`src/rtl/instr_ingress_if.sv`:
```
// Processor-side instruction handshake bundle.
// Ports: instr (head word), instr_valid (word available), instr_ready (consumer accepts).
// master = ingress block driving words; slave = processor consuming them.
interface instr_ingress_if #(
   parameter int IW = 11
);
   logic [IW-1:0] instr;
   logic          instr_valid;
   logic          instr_ready;

   modport master (
      output instr,
      output instr_valid,
      input  instr_ready
   );

   modport slave (
      input  instr,
      input  instr_valid,
      output instr_ready
   );
endinterface

```
`src/rtl/instr_ingress.sv`:
```
// Purpose: synchronize host pin words into the core clock and queue them in a small FIFO.
// Latency: strobe first sampled high at edge N -> word written and instr_valid high from edge N+2.
// Backpressure: processor throttles with instr_ready; pushes into a full FIFO are dropped and flagged in sticky overflow.
// Ports: clock, reset_n (async active-low); pin_data/pin_strobe (async host pins);
//   proc (instr/instr_valid/instr_ready handshake); fifo_count, full, overflow status; ovf_clear.
module instr_ingress #(
   parameter int IW    = 11,
   parameter int DEPTH = 4,
   parameter int CW    = $clog2(DEPTH) + 1
) (
   input  logic               clock,
   input  logic               reset_n,
   input  logic [IW-1:0]      pin_data,
   input  logic               pin_strobe,
   instr_ingress_if.master    proc,
   output logic [CW-1:0]      fifo_count,
   output logic               full,
   output logic               overflow,
   input  logic               ovf_clear
);

   localparam int AW = $clog2(DEPTH);

   // Strobe goes through three flops: two for metastability, the third to
   // detect the rising edge. Data needs only two because the host holds it
   // stable around the strobe, so d2 is settled by the time push fires.
   logic          s1, s2, s3;
   logic [IW-1:0] d1, d2;

   always_ff @(posedge clock or negedge reset_n) begin
      if (!reset_n) begin
         s1 <= 1'b0;
         s2 <= 1'b0;
         s3 <= 1'b0;
         d1 <= '0;
         d2 <= '0;
      end else begin
         s1 <= pin_strobe;
         s2 <= s1;
         s3 <= s2;
         d1 <= pin_data;
         d2 <= d1;
      end
   end

   logic push;
   assign push = s2 & ~s3;

   // FIFO storage; count is kept separately from the pointers so full and
   // empty are unambiguous when the pointers are equal.
   logic [IW-1:0] mem [DEPTH];
   logic [AW-1:0] wr_ptr, rd_ptr;

   logic pop, do_push, drop;
   assign full     = (fifo_count == CW'(DEPTH));
   assign pop      = proc.instr_valid & proc.instr_ready;
   // A pop in the same cycle frees the slot, so a push at full still lands.
   assign do_push  = push & (~full | pop);
   assign drop     = push & full & ~pop;

   assign proc.instr_valid = (fifo_count != '0);
   // Gated so the head reads as zero while empty (e.g. straight after reset).
   assign proc.instr       = proc.instr_valid ? mem[rd_ptr] : '0;

   always_ff @(posedge clock or negedge reset_n) begin
      if (!reset_n) begin
         wr_ptr     <= '0;
         rd_ptr     <= '0;
         fifo_count <= '0;
         overflow   <= 1'b0;
         for (int i = 0; i < DEPTH; i++) begin
            mem[i] <= '0;
         end
      end else begin
         if (do_push) begin
            mem[wr_ptr] <= d2;
            wr_ptr      <= wr_ptr + AW'(1);
         end
         if (pop) begin
            rd_ptr <= rd_ptr + AW'(1);
         end
         case ({do_push, pop})
            2'b10:   fifo_count <= fifo_count + CW'(1);
            2'b01:   fifo_count <= fifo_count - CW'(1);
            default: fifo_count <= fifo_count;
         endcase
         // A drop in the same cycle as a clear keeps the flag set.
         if (drop) begin
            overflow <= 1'b1;
         end else if (ovf_clear) begin
            overflow <= 1'b0;
         end
      end
   end

endmodule

```
`src/flat_wrapper.sv`:
```
// flat-port wrapper written by rule: the top's interface ports become plain ports
module instr_ingress_flat 
#(
   parameter int IW    = 11,
   parameter int DEPTH = 4,
   parameter int CW    = $clog2(DEPTH) + 1
)
  (clock, reset_n, pin_data, pin_strobe, fifo_count, full, overflow, ovf_clear, proc_instr, proc_instr_valid, proc_instr_ready);
  instr_ingress_if #(.IW(IW)) proc_i ();
  input  logic clock;
  input  logic reset_n;
  input  logic [IW-1:0] pin_data;
  input  logic pin_strobe;
  output logic [CW-1:0] fifo_count;
  output logic full;
  output logic overflow;
  input  logic ovf_clear;
  output wire logic [$bits(proc_i.instr)-1:0] proc_instr;
  output wire logic [$bits(proc_i.instr_valid)-1:0] proc_instr_valid;
  input wire logic [$bits(proc_i.instr_ready)-1:0] proc_instr_ready;
  assign proc_instr = proc_i.instr;
  assign proc_instr_valid = proc_i.instr_valid;
  assign proc_i.instr_ready = proc_instr_ready;
  instr_ingress #(.IW(IW), .DEPTH(DEPTH), .CW(CW)) u_core (.clock(clock), .reset_n(reset_n), .pin_data(pin_data), .pin_strobe(pin_strobe), .proc(proc_i), .fifo_count(fifo_count), .full(full), .overflow(overflow), .ovf_clear(ovf_clear));
endmodule
```
`config.mk`:
```
export PLATFORM = asap7
export DESIGN_NAME = instr_ingress_flat
export DESIGN_NICKNAME = d
export VERILOG_FILES = /design/src/rtl/instr_ingress_if.sv /design/src/rtl/instr_ingress.sv /design/src/flat_wrapper.sv
export SDC_FILE = /design/constraint.sdc
export NUM_CORES = 1
export LEC_CHECK = 0
export BUFFER_PORTS_ARGS = -buffer_cell BUFx3_ASAP7_75t_R
export CORE_AREA = 1.5 1.5 11.5 11.7
export CORNER = BC
export DETAILED_ROUTE_END_ITERATION = 16
export DIE_AREA = 0 0 13 13.2
export GPL_ROUTABILITY_DRIVEN = 0
export PLACE_DENSITY = 0.75
export SLEW_MARGIN = 20
export SYNTH_ARGS = -nofsm -noshare
export SYNTH_HDL_FRONTEND = slang
export SYNTH_SLANG_ARGS = --single-unit
export TNS_END_PERCENT = 1
```
`constraint.sdc`:
```
# times in ps, capacitances in fF
create_clock -name clock -period 180 [get_ports clock]
set_input_delay 27 -clock clock [delete_from_list [all_inputs] [get_ports clock]]
set_output_delay 27 -clock clock [all_outputs]
set_load 5 [all_outputs]
```
`asap7_excerpts/config.mk`:
```
# Excerpt of asap7/config.mk
# The design's config.mk overrides what is set with ?=.
export DONT_USE_CELLS          = *x1p*_ASAP7* *xp*_ASAP7*
export DONT_USE_CELLS          += SDF* ICG*
export PLACE_DENSITY ?= 0.60
export MIN_ROUTING_LAYER       ?= M2
export MIN_CLK_ROUTING_LAYER   ?= M4
export MAX_ROUTING_LAYER       ?= M7
```
`asap7_excerpts/tech.lef`:
```
# Excerpt of asap7/lef/asap7_tech_1x_201209.lef
LAYER M1
  TYPE ROUTING ;
  DIRECTION VERTICAL ;
  PITCH 0.036 ;
  WIDTH 0.018 ;
END M1
LAYER M2
  TYPE ROUTING ;
  DIRECTION HORIZONTAL ;
  WIDTH 0.018 ;
  PITCH 0.045 0.036 ;
END M2
LAYER M3
  TYPE ROUTING ;
  DIRECTION VERTICAL ;
  PITCH 0.036 ;
  WIDTH 0.018 ;
END M3
LAYER M4
  TYPE ROUTING ;
  DIRECTION HORIZONTAL ;
  PITCH 0.048 ;
  WIDTH 0.024 ;
END M4
LAYER M5
  TYPE ROUTING ;
  DIRECTION VERTICAL ;
  PITCH 0.048 ;
  WIDTH 0.024 ;
END M5
LAYER M6
  TYPE ROUTING ;
  DIRECTION HORIZONTAL ;
  PITCH 0.064 ;
  WIDTH 0.032 ;
END M6
LAYER M7
  TYPE ROUTING ;
  DIRECTION VERTICAL ;
  PITCH 0.064 ;
  WIDTH 0.032 ;
  TYPE ROUTING ;
  DIRECTION VERTICAL ;
END M7
# Excerpt of asap7/lef/asap7sc7p5t_28_R_1x_220121a.lef
SITE asap7sc7p5t
  CLASS CORE ;
  SIZE 0.054 BY 0.270 ;
END asap7sc7p5t
```
`asap7_excerpts/setRC.tcl`:
```
# Excerpt of asap7/setRC.tcl
# Resistance in kohm and capacitance in fF, per um of wire. Final timing uses extracted values instead.
set_layer_rc -layer M2 -resistance 4.62311E-02 -capacitance 1.84542E-01
set_layer_rc -layer M3 -resistance 3.63251E-02 -capacitance 1.53955E-01
set_layer_rc -layer M4 -resistance 2.03083E-02 -capacitance 1.89434E-01
set_layer_rc -layer M5 -resistance 1.93005E-02 -capacitance 1.71593E-01
set_layer_rc -layer M6 -resistance 1.18619E-02 -capacitance 1.76146E-01
set_layer_rc -layer M7 -resistance 1.25311E-02 -capacitance 1.47030E-01
set_wire_rc -signal -resistance 3.23151E-02 -capacitance 1.73323E-01
set_wire_rc -clock -resistance 5.13971E-02 -capacitance 1.44549E-01
```
`asap7_excerpts/cells.lib`:
```
/* An excerpt, not the whole library; the values are those that the flow read. It holds, for a
   selection of cell families, the type with the most total area after synthesis of run 1. It also
   covers part of the worst setup path after layout of run 1. Delay tables are given for some arcs
   of that path. Of an arc's conditions, only those that set its delay on the path are kept. Further
   tables are examples, with their first few index points only. All files have the units and
   conditions of the first. Everything else is left out. */
/* asap7/lib/NLDM/asap7sc7p5t_AO_RVT_FF_nldm_211120.lib.gz */
library (asap7sc7p5t_AO_RVT_FF_nldm_211120) {
  delay_model : table_lookup;
  capacitive_load_unit (1,ff);
  leakage_power_unit : "1pW";
  time_unit : "1ps";
  voltage_unit : "1V";
  nom_temperature : 0;
  nom_voltage : 0.77;
  operating_conditions (PVT_0P77V_0C) {
    process : 1;
    temperature : 0;
    voltage : 0.77;
  }
  power_lut_template (power_template_7x7_x1) {
    variable_1 : input_transition_time;
    variable_2 : total_output_net_capacitance;
  }
  cell (AOI21x1_ASAP7_75t_R) {
    area : 0.11664;
    leakage_power () {
      value : 80.7926;
    }
    pin (Y) {
      direction : output;
      function : "(!A1 * !B) + (!A2 * !B)";
      internal_power () {
        related_pin : "B";
        when : "(!A1 * !A2)";
        rise_power (power_template_7x7_x1) {
          index_1 ("5, 10");
          index_2 ("0.36, 0.72, 1.44");
          values ( \
            "0.3248, 0.329582, 0.334552", \
            "0.319334, 0.321987, 0.326667" \
          );
        }
      }
    }
    pin (A1) {
      direction : input;
      capacitance : 1.23979;
    }
    pin (A2) {
      direction : input;
      capacitance : 1.08977;
    }
    pin (B) {
      direction : input;
      capacitance : 1.24162;
    }
  }
}
/* asap7/lib/NLDM/asap7sc7p5t_INVBUF_RVT_FF_nldm_220122.lib.gz */
library (asap7sc7p5t_INVBUF_RVT_FF_nldm_211120) {
  lu_table_template (delay_template_7x7_x1) {
    variable_1 : input_net_transition;
    variable_2 : total_output_net_capacitance;
  }
  cell (BUFx6f_ASAP7_75t_R) {
    area : 0.1458;
    pin (Y) {
      direction : output;
      function : "A";
      timing () {
        related_pin : "A";
        timing_sense : positive_unate;
        timing_type : combinational;
        cell_fall (delay_template_7x7_x1) {
          index_1 ("5, 10, 20, 40, 80, 160, 320");
          index_2 ("2.88, 5.76, 11.52, 23.04, 46.08, 92.16, 184.32");
          values ( \
            "11.6621, 13.293, 16.0337, 20.8956, 30.1405, 48.369, 84.7359", \
            "13.3651, 14.9841, 17.745, 22.5971, 31.841, 50.0699, 86.4332", \
            "16.4406, 18.0847, 20.795, 25.6444, 34.9128, 53.1437, 89.5148", \
            "20.8547, 22.59, 25.426, 30.38, 39.6808, 57.9089, 94.2168", \
            "27.0463, 28.9333, 31.9833, 37.1106, 46.4456, 64.7215, 101.006", \
            "35.7222, 37.8226, 41.1084, 46.4533, 55.8543, 74.0139, 110.301", \
            "48.2373, 50.5824, 54.2681, 60.1279, 69.7688, 87.9994, 124.265" \
          );
        }
      }
    }
    pin (A) {
      direction : input;
      capacitance : 1.33316;
    }
  }
}
/* asap7/lib/NLDM/asap7sc7p5t_OA_RVT_FF_nldm_211120.lib.gz */
library (asap7sc7p5t_OA_RVT_FF_nldm_211120) {
  lu_table_template (delay_template_7x7_x1) {
    variable_1 : input_net_transition;
    variable_2 : total_output_net_capacitance;
  }
  cell (OA211x2_ASAP7_75t_R) {
    area : 0.11664;
    pin (Y) {
      direction : output;
      function : "(A1 * B * C) + (A2 * B * C)";
      timing () {
        related_pin : "B";
        timing_sense : positive_unate;
        timing_type : combinational;
        when : "(A1 * !A2 * C)";
        cell_rise (delay_template_7x7_x1) {
          index_1 ("5, 10, 20, 40, 80, 160, 320");
          index_2 ("1.44, 2.88, 5.76, 11.52, 23.04, 46.08, 92.16");
          values ( \
            "19.9853, 22.859, 27.6357, 35.9594, 51.4934, 81.8854, 142.439", \
            "21.0047, 23.8775, 28.6563, 36.9866, 52.5196, 82.9174, 143.468", \
            "23.1398, 26.0131, 30.7879, 39.1017, 54.6335, 85.0333, 145.587", \
            "26.4805, 29.3783, 34.2161, 42.6223, 58.17, 88.5883, 149.136", \
            "31.1731, 34.1676, 39.0616, 47.5133, 63.1819, 93.7542, 154.264", \
            "36.3598, 39.571, 44.6272, 53.0895, 68.7343, 99.3143, 159.993", \
            "40.5788, 44.1709, 49.7275, 58.5501, 74.2858, 104.497, 165.414" \
          );
        }
      }
    }
    pin (A1) {
      direction : input;
      capacitance : 0.541166;
    }
    pin (A2) {
      direction : input;
      capacitance : 0.570419;
    }
    pin (B) {
      direction : input;
      capacitance : 0.437017;
    }
    pin (C) {
      direction : input;
      capacitance : 0.447261;
    }
  }
}
/* asap7/lib/NLDM/asap7sc7p5t_SIMPLE_RVT_FF_nldm_211120.lib.gz */
library (asap7sc7p5t_SIMPLE_RVT_FF_nldm_250407) {
  lu_table_template (delay_template_7x7) {
    variable_1 : input_net_transition;
    variable_2 : total_output_net_capacitance;
  }
  cell (AND4x1_ASAP7_75t_R) {
    area : 0.10206;
    cell_leakage_power : 60.849;
    leakage_power () {
      value : 60.849;
    }
    pin (Y) {
      direction : output;
      function : "(A * B * C * D)";
    }
    pin (A) {
      direction : input;
      capacitance : 0.65759;
    }
    pin (B) {
      direction : input;
      capacitance : 0.613859;
    }
    pin (C) {
      direction : input;
      capacitance : 0.612111;
    }
    pin (D) {
      direction : input;
      capacitance : 0.630056;
    }
  }
  cell (NAND2x1_ASAP7_75t_R) {
    area : 0.08748;
    pin (Y) {
      direction : output;
      function : "(!A) + (!B)";
      timing () {
        related_pin : "A";
        timing_sense : negative_unate;
        timing_type : combinational;
        cell_rise (delay_template_7x7) {
          index_1 ("5, 10, 20, 40, 80, 160, 320");
          index_2 ("0.72, 1.44, 2.88, 5.76, 11.52, 23.04, 46.08");
          values ( \
            "7.75494, 9.7572, 13.6493, 21.2951, 36.4812, 66.7706, 127.311", \
            "9.39398, 11.4082, 15.3268, 23.0008, 38.2052, 68.507, 129.047", \
            "12.2943, 14.6909, 18.764, 26.4519, 41.6977, 72.0438, 132.584", \
            "16.4925, 19.5726, 24.8797, 33.49, 48.736, 79.0879, 139.679", \
            "22.6271, 26.6672, 33.6571, 44.9163, 62.784, 93.2773, 153.858", \
            "31.9254, 37.2873, 46.4897, 61.2265, 84.8613, 121.191, 182.38", \
            "47.13, 54.009, 65.6682, 85.2453, 116.418, 164.373, 238.201" \
          );
        }
      }
    }
    pin (A) {
      direction : input;
      capacitance : 1.07898;
    }
    pin (B) {
      direction : input;
      capacitance : 1.08055;
    }
  }
}
/* asap7/lib/NLDM/asap7sc7p5t_SEQ_RVT_FF_nldm_220123.lib */
library (asap7sc7p5t_SEQ_RVT_FF_nldm_220123) {
  power_lut_template (passive_power_template_7x1) {
    variable_1 : input_transition_time;
  }
  cell (DFFASRHQNx1_ASAP7_75t_R) {
    area : 0.37908;
    leakage_power () {
      value : 190.671;
    }
    pin (QN) {
      direction : output;
      function : "IQN";
    }
    pin (CLK) {
      direction : input;
      capacitance : 0.503152;
      internal_power () {
        when : "(!D * !RESETN * !SETN * !QN)";
        rise_power (passive_power_template_7x1) {
          index_1 ("5, 10, 20");
          values ( \
            "0.3345, 0.32966, 0.324972" \
          );
        }
      }
    }
    pin (D) {
      direction : input;
      capacitance : 0.623429;
    }
    pin (RESETN) {
      direction : input;
      capacitance : 0.802909;
    }
    pin (SETN) {
      direction : input;
      capacitance : 1.16446;
    }
    ff (IQN,IQNN) {
      clear : "!SETN";
      clocked_on : "CLK";
      next_state : "!D";
      preset : "!RESETN";
    }
  }
}
```
## Yosys cells after proc, flatten, opt, wreduce, memory -nomap -nowiden

Cells that the tools add are included.

- Add/subtract/negate cells: 4
- Magnitude comparators: 3
- Equality and inequality tests: 3
- Muxes and demuxes: 10
- Bitwise logic cells: 11
- Reduce and logical (&&, ||, !) cells: 4

Operator list:

| operator | number |
|---|---|
| $bwmux 44 | 1 |
| $mux 11 | 4 |
| $bmux 11 s2 | 1 |
| $demux 11 s2 | 1 |
| $ge 3x3->1 const B | 2 |
| $not 2->3 | 2 |
| $pmux 3 s2 | 1 |
| $and 1x1->1 | 5 |
| $add 2x1->2 const B | 2 |
| $reduce_bool 2->1 | 2 |
| $add 3x1->3 const B | 1 |
| $eq 3x3->1 const B | 1 |
| $lt 3x1->1 const B | 1 |
| $not 1->1 | 3 |
| $reduce_bool 3->1 | 1 |
| $sub 3x1->3 const B | 1 |
| $eq 2x1->1 const B | 1 |
| $eq 2x2->1 const B | 1 |
| $mux 1 | 2 |
| $logic_and 1x1->1 | 1 |
| $or 1x1->1 | 1 |

- Bits in registers: 77
- Input port bits: 16
- Word-level logic and storage cells: 48

## Longest topological paths before layout

Gate-level depths: netlist of run 1.

- Depth after elaboration: 6
- Gate-level depth with buffers: 7

## Worst setup path after synthesis of run 1

No wires, ideal clock.

- Kind: register to output
- From: register u_core.fifo_count[0]
- To: output proc_instr[0]
- Arrival time: 148.2 ps
- Path slack: 4.8 ps
- Stages on the path, launching flop included: 6
- Buffers on the path: 2
- Path through: DFFASRHQNx1 BUFx4f AND2x2 NAND2x1 BUFx2 OA21x2

- Word-level cells in the longest chain between the ends: 2

RTL lines:

| what | RTL line | source |
|---|---|---|
| from (decl) | instr_ingress.sv:16 | `output logic [CW-1:0] fifo_count,` |
| from (signal assigned) | instr_ingress.sv:83 | `2'b10: fifo_count <= fifo_count + CW'(1);` |
| from (signal assigned) | instr_ingress.sv:84 | `2'b01: fifo_count <= fifo_count - CW'(1);` |
| from (signal assigned) | instr_ingress.sv:85 | `default: fifo_count <= fifo_count;` |
| $reduce_bool 3->1 | instr_ingress.sv:61 | `assign proc.instr_valid = (fifo_count != '0);` |
| via proc_instr_valid | flat_wrapper.sv:19 | `output wire logic [$bits(proc_i.instr_valid)-1:0] proc_instr_valid;` |
| $mux 11 | instr_ingress.sv:63 | `assign proc.instr = proc.instr_valid ? mem[rd_ptr] : '0;` |
| to (decl) | flat_wrapper.sv:18 | `output wire logic [$bits(proc_i.instr)-1:0] proc_instr;` |

The timed path passes the listed nets, and every way through them passes these cells.

## Worst setup path after layout of run 1

- From: register u_core.rd_ptr[0]
- To: output proc_instr[2]

- Word-level cells in the longest chain between the ends: 5

RTL lines:

| what | RTL line | source |
|---|---|---|
| from (decl) | instr_ingress.sv:52 | `logic [AW-1:0] wr_ptr, rd_ptr;` |
| from (signal assigned) | instr_ingress.sv:80 | `rd_ptr <= rd_ptr + AW'(1);` |
| $not 2->3 (not written as such) | instr_ingress.sv:63 |  |
| $bmux 11 s2 | instr_ingress.sv:63 |  |
| $mux 11 (not written as such) (2 in a row) | instr_ingress.sv:63 |  |
| $mux 11 | instr_ingress.sv:63 |  |

No other way between the ends. The select of a mux whose other input is x is not followed.

## The excerpt's cells in the synthesized netlist of run 1

Cells by type:

| cell | number | area (um^2) |
|---|---|---|
| DFFASRHQNx1 | 77 | 29.189 |
| AOI21x1 | 45 | 5.249 |
| AND4x1 | 46 | 4.695 |
| OA211x2 | 25 | 2.916 |
| NAND2x1 | 28 | 2.449 |
| BUFx6f | 6 | 0.875 |
| other types (20) | 109 | 8.077 |
| all cells | 336 | 53.450 |

## Slew, load and delay along the final worst setup path of run 1

With extracted wires. A load is pins plus wire; the timer also models wire resistance, so a delay can differ from the table's value at that load.

- Kind: register to output
- Clock arrival at the launching flip-flop: 46.0 ps

Arc by arc:

| cell | pins | edge in and out | input wire delay (ps) | slew at the input (ps) | load (fF) | cell delay (ps) | arrival at the output (ps) |
|---|---|---|---|---|---|---|---|
| DFFASRHQNx1 | CLK to QN | rise to fall | 0.0 | 26.2 | 3.03 | 52.8 | 98.9 |
| BUFx6f | A to Y | fall to fall | 0.2 | 28.0 | 23.60 | 24.2 | 123.2 |
| NAND2x1 | A to Y | fall to rise | 8.0 | 35.8 | 0.59 | 15.1 | 146.3 |
| OA211x2 | B to Y | rise to rise | 0.0 | 15.2 | 0.86 | 20.9 | 167.3 |
| OA21x2 | A2 to Y | rise to rise | 0.1 | 8.9 | 1.62 | 16.5 | 183.9 |
| BUFx6f | A to Y | rise to rise | 0.2 | 9.5 | 5.48 | 13.7 | 197.8 |

- Arrival time: 198.7 ps
- Data required time: 153.0 ps
- Path slack: -45.7 ps

==> impl_metrics.py, run 1 <==
metrics = {
    "yosys": {
        "post_synth.cell_area_avg_sq_um": 0.159,
        "synthDominantAreaCellType": "DFFASRHQNx1",
        "synth_seq_cells": 77,
        "library_cell_with_the_highest_instance_count_after_synthesis": "DFFASRHQNx1",
        "synth_comb_area_leader": "compound AO/OA/AOI/OAI gates",
        "synth-adder-area-share_pct": 0,
        "syn-cell-area_sq_um": 53.5,
        "synth_common_cells": "DFFASRHQNx1, AND4x1, AOI21x1, INVx1, NAND2x1",
        "ys_types": 26,
        "yosys-top-cells-area": "DFFASRHQNx1, AOI21x1, AND4x1",
        "synth-main-ff-cell": "DFFASRHQNx1",
        "synth.yosys.warnings": 1,
        "post_synth_inst_count": 336,
        "synth-async-reset-ratio_pct": 100,
        "synth_top_area_share_pct": 54.6,
        "synth_sequential_area_ratio_pct": 54.6,
        "synth_compound_area_share_pct": 18.8,
        "xor_xnor_cell_area_share_of_the_yosys_netlist_pct": 0.900,
        "synthSimpleGateAreaFrac_pct": 16.7,
    },
    "cells_and_area": {
        "filler_cell_count": 522,
        "area_growth_pct": 25.2,
        "post_route_cells_drive_above_1_share_pct": 32.9,
        "antenna_cells": 0,
        "finish.net_count": 504,
        "final_area_sq_um": 66.9,
        "final-instance-count-excl-fill": 566,
    },
    "die": {
        "dieHeight_um": 13.2,
        "io_pins": 33,
        "x_dimension_of_the_die_um": 13,
        "design.die.area_sq_um": 172,
        "core.rowCount": 37,
        "core_area_sq_um": 99.3,
        "start_util_pct": 53.8,
    },
    "timing": {
        "slew_headroom_pct": 74.7,
        "timing.final.max_slew_violations": 0,
        "worst_max_slew_pin_slew_ps": 81.1,
        "worst_slack_ps": -45.7,
        "fmax_ghz": 4.43,
        "worst_clock_skew_ps": 4.10,
        "finalHoldViolCount": 0,
        "setup_viol": 13,
        "finalWorstPathRequiredPeriod_ps": 226,
        "min_period_over_period_pct": 125,
        "grt_setup_unrepaired": "true",
    },
    "detailed_routing": {
        "detailroute.wirelength.m3_um": 530,
        "number_of_design_rule_violations_left_by_the_first_detailed_router_iteration": 87,
        "antenna_left": 0,
        "drt-vias-per-instance": 6.51,
        "dr_total_vias": 3683,
        "dr.pass1.iters": 4,
        "wl_per_cell_um": 1.79,
        "route.final.wire_length_um": 1010,
        "m4RoutedLength_um": 93,
        "wl_m2_um": 366,
        "post-route-drc-count": 0,
    },
    "setup_path": {
        "timing.critical_path.from_type": "flip-flop",
        "timing.rr.end": "u_core.mem[2]$_DFFE_PN0P_",
        "worstSetupEndpointType": "primary output",
        "cp_data_arrival_time_ps": 199,
        "worstPathMaxFanout": 26,
        "critical_path.reg2reg.startpoint": "u_core.fifo_count[0]$_DFFE_PN0P_",
        "reg2reg_setup_slack_ps": 10,
        "reg2regPathDepth": 5,
        "worst-setup-path-type": "reg2out",
        "critical_path_required_ps": 153,
    },
    "worst_hold_path": {
        "worstHoldPathType": "in2async",
    },
    "run": {
        "cap_viol_max_count": 0,
    },
    "cts": {
        "post-cts-setup-buffers": 0,
        "clkTransAtPathRegs_ps": 27,
        "clk_root_buffer_cell": "BUFx2",
        "cts_sinks": 77,
        "cts_max_level": 3,
        "ctsLongestPathBuffers": 2,
        "numCtsBuffers": 9,
        "worstSkewPairLatency_ps": 47,
        "tritoncts_clock_tree": "built",
    },
    "power_and_ir_drop": {
        "power.static_leakage_nw": 32.0,
        "vdd_ir_drop_max_mv": 18.0,
        "power.density_mw_per_mm2": 45100,
        "total_power_w": 0.00302,
    },
    "global_route": {
        "vias_in_the_first_global_route": 3428,
        "grt_util_all_layers_pct": 7.36,
        "global_route.overflow_total": 0,
        "grt_start_max_net_pins": 33,
        "grt_pass1_wl_um": 1640,
    },
    "run_status": {
        "failing_checks": "negative setup slack",
        "outcome": "complete, but fails checks",
    },
    "place": {
        "place.detailed.instances": 510,
        "dpl_cell_area_sq_um": 61.4,
        "detailed_place_hpwl_um": 674,
        "pre_cts_ws_ps": 11.5,
        "portBuffers": 32,
    },
}
## placed cells by master, fill, tap and decap left out, drive strengths merged
master | synthesis | final
AND2 | 4 | 4
AND3 | 2 | 2
AND4 | 46 | 46
AND5 | 1 | 1
AO21 | 2 | 2
AO211 | 1 | 1
AO32 | 1 | 1
AOI21 | 45 | 45
AOI22 | 1 | 1
BUF | 30 | 108
DFFASRHQN | 77 | 77
INV | 45 | 47
NAND2 | 29 | 29
NOR2 | 2 | 2
OA21 | 12 | 12
OA211 | 25 | 25
OR2 | 1 | 1
OR3 | 4 | 4
OR4 | 4 | 4
TIEHI | 1 | 77
XNOR2 | 3 | 3
## metal layers
| metal | track usage [%] | up-vias | part of all wire (%) |
|---|---|---|---|
| M1 | - | 1386 | - |
| M2 | 16.8 | 2067 | 36 |
| M3 | 15.3 | 202 | 52 |
| M4 | 1.83 | 28 | 9.2 |
| M5 | 1.92 | 0 | 2.1 |
| M6 | 0 | 0 | 0 |
| M7 | 0 | - | 0 |
## logic make-up (layout without fill, tap and decap cells)
family / Yosys count / after routing
simple gates: 93 / 93
buf+inv: 75 / 155
other cells: 1 / 77
compound gates: 87 / 87
xor+xnor: 3 / 3
flops: 77 / 77
## worst max path at each step
stage | endpoint | start | slack (ps)
2_1_floorplan | proc_instr[0] | u_core.fifo_count[0]$_DFFE_PN0P_ | 5
5_1_grt | proc_instr[2] | u_core.rd_ptr[0]$_DFFE_PN0P_ | -49
3_5_place_dp | proc_instr[9] | u_core.rd_ptr[0]$_DFFE_PN0P_ | 12
3_3_place_gp | proc_instr[8] | u_core.rd_ptr[0]$_DFFE_PN0P_ | 12
4_1_cts | proc_instr[9] | u_core.rd_ptr[0]$_DFFE_PN0P_ | -41
6_report | proc_instr[2] | u_core.rd_ptr[0]$_DFFE_PN0P_ | -46
## layout make-up
type / instances / area (sq um) / area share (%)
clock buffers: 13 / 1.47 / 2.20
clock inverters: 2 / 0.160 / 0.240
inverters: 45 / 2.08 / 3.12
multi-input cells: 183 / 19.5 / 29.1
flip-flops and latches: 77 / 29.2 / 43.6
well taps: 74 / 2.16 / 3.22
tie cells: 77 / 3.37 / 5.03
repair buffers: 95 / 9.00 / 13.4
## flip-flops by register name (all words and copies together) (netlist names)
| signal | flops |
|---|---|
| u_core.s1 | 1 |
| u_core.s3 | 1 |
| u_core.mem | 44 |
| u_core.rd_ptr | 2 |
| u_core.wr_ptr | 2 |
| u_core.s2 | 1 |
| u_core.d1 | 11 |
| u_core.d2 | 11 |
| u_core.overflow | 1 |
| u_core.fifo_count | 3 |
## metrics by stage
step | TNS [ps] | hold slack, ps | util, %
after floorplan | 0 | 10.1 | -
after global placement | 0 | 27.2 | 61.8
after detailed placement | 0 | 27.2 | 61.8
after CTS | -457 | 2.15 | 67.2
after global routing | -573 | 6.35 | 67.4
final | -467 | 8.32 | 67.4
## report_power, final
group	leakage, nW	switching (W)	internal, W
Clock	1.27	0.000222	0.000198
Combinational	21.4	0.000753	0.000720
Sequential	9.34	0.000201	0.000921
## worst max-delay path, cell delays in order (launching register included)
cell and delay [ps]:
DFFASRHQNx1 53, BUFx6f 24, NAND2x1 15, OA211x2 21, OA21x2 17, BUFx6f 14
## timing repair
item	4_1_cts	5_1_grt
gates resized for setup	28	7
hold endpoints to repair	45	1
pin swaps	3	0
setup endpoints to repair	15	15
hold buffers	40	1
(Power assumes the default switching activity.)
==> run 2, diff against run 1 <==
PLACE_DENSITY = default   (was 0.75)
PLACE_DENSITY_LB_ADDON = 0.05   (was default)
REMOVE_ABC_BUFFERS = 1   (was default)
==> impl_metrics.py, run 2 (synthesis gave the netlist of run 1 again) <==
metrics = {
    "global_route": {
        "globalRoutem3Util_pct": 14.1,
        "grt_use_m2_pct": 17.3,
        "grt-busiest-layer": "M2",
        "global_route.overflow_total": 0,
        "globalRoutem4Util_pct": 1.34,
        "grt_pass1_wl_um": 1620,
        "grt_util_all_layers_pct": 7.27,
        "vias_in_the_first_global_route": 3356,
        "grt_start_max_net_pins": 32,
    },
    "power_and_ir_drop": {
        "power.static_leakage_nw": 32.4,
        "total_power_w": 0.00298,
        "power.density_mw_per_mm2": 44300,
        "vdd_ir_drop_max_mv": 15.4,
    },
    "die": {
        "io_pins": 33,
        "start_util_pct": 53.8,
        "x_dimension_of_the_die_um": 13,
        "design.die.area_sq_um": 172,
        "core_area_sq_um": 99.3,
        "dieHeight_um": 13.2,
        "core.rowCount": 37,
    },
    "cells_and_area": {
        "top_register": "u_core.mem",
        "top_library_cells_by_usage_in_the_layout_fill_and_taps_aside": "DFFASRHQNx1, TIEHIx1, BUFx2",
        "post_route_cells_drive_above_1_share_pct": 33.6,
        "largest_reg_flops": 44,
        "utilization_pct": 67.7,
        "area_growth_pct": 25.8,
        "antenna_cells": 0,
        "finish.net_count": 510,
        "biggestRegsByFlops": "u_core.mem x44, u_core.d1 x11, u_core.d2 x11",
    },
    "timing": {
        "timing.final.max_slew_violations": 0,
        "worst_slack_ps": -46.2,
        "fmax_ghz": 4.42,
        "finalHoldViolCount": 0,
        "worst_max_slew_pin_slew_ps": 60.3,
        "setup_viol": 14,
        "worst_clock_skew_ps": 4.03,
        "setup_total_negative_slack_ps": -467,
        "grt_setup_unrepaired": "true",
        "slew_headroom_pct": 81.2,
        "min_period_over_period_pct": 126,
        "finalWorstPathRequiredPeriod_ps": 226,
    },
    "detailed_routing": {
        "antenna_left": 0,
        "dr_total_vias": 3671,
        "drt-vias-per-instance": 6.43,
        "dr.pass1.iters": 3,
        "post-route-drc-count": 0,
        "wl_per_cell_um": 1.70,
        "number_of_design_rule_violations_left_by_the_first_detailed_router_iteration": 81,
        "route.final.wire_length_um": 969,
    },
    "worst_hold_path": {
        "worstHoldPathType": "in2reg",
        "hold-path-cell-count": 4,
        "worstHoldEndpoint": "u_core.overflow$_DFFE_PN0P_",
        "worst_hold_startpoint": "ovf_clear",
    },
    "cts": {
        "numCtsBuffers": 9,
        "clk_root_buffer_cell": "BUFx2",
        "tritoncts_clock_tree": "built",
        "worstSkewPairLatency_ps": 47,
        "cts_max_level": 3,
        "cts_sinks": 77,
        "post-cts-setup-buffers": 0,
        "clkTransAtPathRegs_ps": 26,
        "ctsLongestPathBuffers": 2,
    },
    "setup_path": {
        "worst-setup-path-type": "reg2out",
        "critical_path_required_ps": 153,
        "worstSetupEndpointType": "primary output",
        "reg2regPathDepth": 5,
        "cp_data_arrival_time_ps": 199,
        "worstPathMaxFanout": 28,
        "reg2reg_setup_slack_ps": 7,
        "critical_path.reg2reg.startpoint": "u_core.fifo_count[0]$_DFFE_PN0P_",
        "timing.critical_path.from_type": "flip-flop",
        "timing.rr.end": "u_core.mem[41]$_DFFE_PN0P_",
    },
    "run": {
        "cap_viol_max_count": 0,
    },
    "run_status": {
        "outcome": "complete, but fails checks",
        "failing_checks": "negative setup slack",
    },
    "place": {
        "portBuffers": 32,
        "detailed_place_hpwl_um": 678,
    },
}
[run 2: changes by cell type in the layout (fill, tap and decap cells not counted)]
cell     before  now
BUFx10        0    1
BUFx3        32   42
INVx2         2    1
BUFx4f        0    1
INVx1        40   41
INVx4         1    0
BUFx5         0    1
NAND2x1      28   27
BUFx6f       22   16
NAND2x2       1    2
INVx3         4    3
[run 2: cell type report]
cell class              count  area [sq um]
well taps                  74          2.16
tie cells                  77          3.37
fillers                   537          32.0
inverters                  45          2.07
multi-input cells         183          19.6
repair buffers            101          9.36
clock buffers              14          1.55
flip-flops and latches     77          29.2
[run 2: worst max-delay path by stage]
stage	cells after the start	start	endpoint	slack, ps
6_report	5	u_core.rd_ptr[0]$_DFFE_PN0P_	proc_instr[9]	-46
5_1_grt	5	u_core.rd_ptr[0]$_DFFE_PN0P_	proc_instr[1]	-50
2_1_floorplan	3	u_core.wr_ptr[1]$_DFFE_PN0P_	u_core.mem[22]$_DFFE_PN0P_	-75
4_1_cts	5	u_core.rd_ptr[0]$_DFFE_PN0P_	proc_instr[3]	-41
3_3_place_gp	5	u_core.rd_ptr[0]$_DFFE_PN0P_	proc_instr[1]	12
3_5_place_dp	5	u_core.rd_ptr[0]$_DFFE_PN0P_	proc_instr[3]	11
[run 2: timing repair]
item,CTS,global route
cloned,0,0
pin swaps,1,0
gates resized for setup,15,12
setup endpoints to repair,15,15
hold buffers,40,0
hold endpoints to repair,44,0
[run 2: critical path, cell delays in order (launching register included)]
cell	delay (ps)
DFFASRHQNx1	49
BUFx10	24
NAND2x1	15
OA211x2	21
OA21x2	16
BUFx3	16
[run 2: power by group]
group / internal [W] / switching (W) / total (W)
Combinational: 0.000707 / 0.000750 / 0.00146
Clock: 0.000198 / 0.000208 / 0.000406
Sequential: 0.000921 / 0.000195 / 0.00112
[run 2: routing by layer]
metal | vias up | wire (um)
M7 | - | 0
M6 | 0 | 0
M5 | 0 | 39
M4 | 41 | 75
M3 | 167 | 494
M2 | 2066 | 359
M1 | 1397 | -
[run 2: per-stage QoR]
stage	hold WS (ps)	instance area (sq um)	setup slack, ps	std cells
final	4.01	67.2	-46.2	571
after global routing	1.33	67.2	-49.7	571
after CTS	2.19	66.8	-40.7	571
after detailed placement	27.3	62.1	11.2	517
after global placement	27.2	62.1	12.2	517
after floorplan	10.1	54.0	-74.7	382
==> run 3, diff against run 2 <==
REMOVE_ABC_BUFFERS = default   (was 1)
==> impl_metrics.py, run 3 (synthesis gave the netlist of run 1 again) <==
metrics = {
    "run_status": {
        "outcome": "complete, but fails checks",
        "failing_checks": "negative setup slack",
    },
    "die": {
        "design.die.area_sq_um": 172,
        "x_dimension_of_the_die_um": 13,
        "dieHeight_um": 13.2,
        "io_pins": 33,
        "start_util_pct": 53.8,
        "core.rowCount": 37,
        "core_area_sq_um": 99.3,
    },
    "cells_and_area": {
        "filler_cell_count": 513,
        "top_register": "u_core.mem",
        "biggestRegsByFlops": "u_core.mem x44, u_core.d1 x11, u_core.d2 x11",
        "post_route_cells_drive_above_1_share_pct": 33.7,
        "top_library_cells_by_usage_in_the_layout_fill_and_taps_aside": "DFFASRHQNx1, TIEHIx1, BUFx2",
        "final_area_sq_um": 68.1,
        "largest_reg_flops": 44,
        "antenna_cells": 0,
        "utilization_pct": 68.6,
        "area_growth_pct": 27.5,
        "finish.net_count": 509,
    },
    "power_and_ir_drop": {
        "power.static_leakage_nw": 33.1,
        "power.density_mw_per_mm2": 45500,
        "vdd_ir_drop_max_mv": 19.2,
    },
    "cts": {
        "clkTransAtPathRegs_ps": 29,
        "tritoncts_clock_tree": "built",
        "cts_sinks": 77,
        "numCtsBuffers": 9,
        "clk_root_buffer_cell": "BUFx2",
        "ctsLongestPathBuffers": 2,
        "cts_max_level": 3,
        "worstSkewPairLatency_ps": 48,
    },
    "setup_path": {
        "timing.critical_path.from_type": "flip-flop",
        "worstSetupEndpointType": "primary output",
        "critical_path_required_ps": 153,
        "reg2regPathDepth": 5,
        "worstPathMaxFanout": 6,
        "worst-setup-path-type": "reg2out",
        "cp_data_arrival_time_ps": 196,
    },
    "global_route": {
        "grt_util_all_layers_pct": 7.80,
        "grt_pass1_wl_um": 1730,
        "global_route.overflow_total": 0,
        "grt_start_max_net_pins": 34,
        "vias_in_the_first_global_route": 3443,
    },
    "timing": {
        "timing.final.max_slew_violations": 0,
        "setup_viol": 14,
        "worst_clock_skew_ps": 4.63,
        "worst_max_slew_pin_slew_ps": 101,
        "grt_setup_unrepaired": "true",
        "finalHoldViolCount": 0,
        "finalWorstPathRequiredPeriod_ps": 223,
        "worst_slack_ps": -43.3,
        "min_period_over_period_pct": 124,
        "setup_total_negative_slack_ps": -495,
        "fmax_ghz": 4.48,
        "hold-worst-slack_ps": 9.74,
        "slew_headroom_pct": 68.5,
    },
    "detailed_routing": {
        "wl_per_cell_um": 1.82,
        "dr.pass1.iters": 3,
        "number_of_design_rule_violations_left_by_the_first_detailed_router_iteration": 105,
        "antenna_left": 0,
        "route.final.wire_length_um": 1040,
        "dr_total_vias": 3675,
        "post-route-drc-count": 0,
        "drt-vias-per-instance": 6.42,
    },
    "place": {
        "dpl_cell_area_sq_um": 61.4,
        "pre_cts_ws_ps": 8.28,
        "portBuffers": 32,
        "detailed_place_hpwl_um": 670,
    },
    "worst_hold_path": {
        "worstHoldPathType": "in2reg",
        "hold-path-cell-count": 4,
    },
    "run": {
        "cap_viol_max_count": 0,
    },
}
-- run 3: area by class of cell --
| class | instances | area [sq um] | area share (%) |
|---|---|---|---|
| flip-flops and latches | 77 | 29.2 | 42.8 |
| multi-input cells | 183 | 19.6 | 28.7 |
| repair buffers | 100 | 10.2 | 15.0 |
| tie cells | 77 | 3.37 | 4.94 |
| well taps | 74 | 2.16 | 3.17 |
| inverters | 45 | 2.10 | 3.08 |
| clock buffers | 11 | 1.06 | 1.56 |
| clock inverters | 5 | 0.481 | 0.706 |
-- run 3: path summary, 6_finish.rpt --
check / endpoint / start / slack (ps)
max: proc_instr[3] / u_core.rd_ptr[0]$_DFFE_PN0P_ / -43
min: u_core.d1[9]$_DFF_PN0_ / pin_data[9] / 10
max reg2reg: u_core.mem[24]$_DFFE_PN0P_ / u_core.fifo_count[0]$_DFFE_PN0P_ / 9
min reg2reg: u_core.d2[1]$_DFF_PN0_ / u_core.d1[1]$_DFF_PN0_ / 28
max in group asynchronous: u_core.d1[5]$_DFF_PN0_ / reset_n / 125
min in group asynchronous: u_core.rd_ptr[1]$_DFFE_PN0P_ / reset_n / 13
-- run 3: repair_timing --
item / CTS / global route
setup buffers: 1 / 0
gates resized for setup: 50 / 4
hold buffers: 40 / 1
setup endpoints to repair: 16 / 16
hold endpoints to repair: 41 / 1
gates cloned: 4 / 0
pin swaps: 6 / 1
-- run 3: where the power goes --
part | total, W | leakage, nW | internal [W] | switching [W]
Combinational | 0.00158 | 22.6 | 0.000803 | 0.000775
Clock | 0.000396 | 1.15 | 0.000153 | 0.000244
Sequential | 0.00112 | 9.34 | 0.000921 | 0.000202
-- run 3: metal layers --
layer / wire length [um] / vias to the layer above / global-route usage, %
M3: 536 / 169 / 15.7
M5: 21 / 0 / 2.15
M4: 80 / 28 / 2.16
M1: - / 1397 / -
M2: 403 / 2081 / 18.2
M7: 0 / - / 0
M6: 0 / 0 / 0
-- run 3: critical path: stages (launching register included) --
cell	delay, ps
DFFASRHQNx1	46
BUFx6f	19
BUFx6f	16
NAND2x1	6
OA211x2	26
OA21x2	18
BUFx6f	14
-- run 3: through the flow --
stage               instances  power, W
floorplan                 412   0.00220
global placement          510   0.00246
detailed placement        510   0.00248
CTS                       571   0.00310
global route              572   0.00320
finish                    572   0.00310
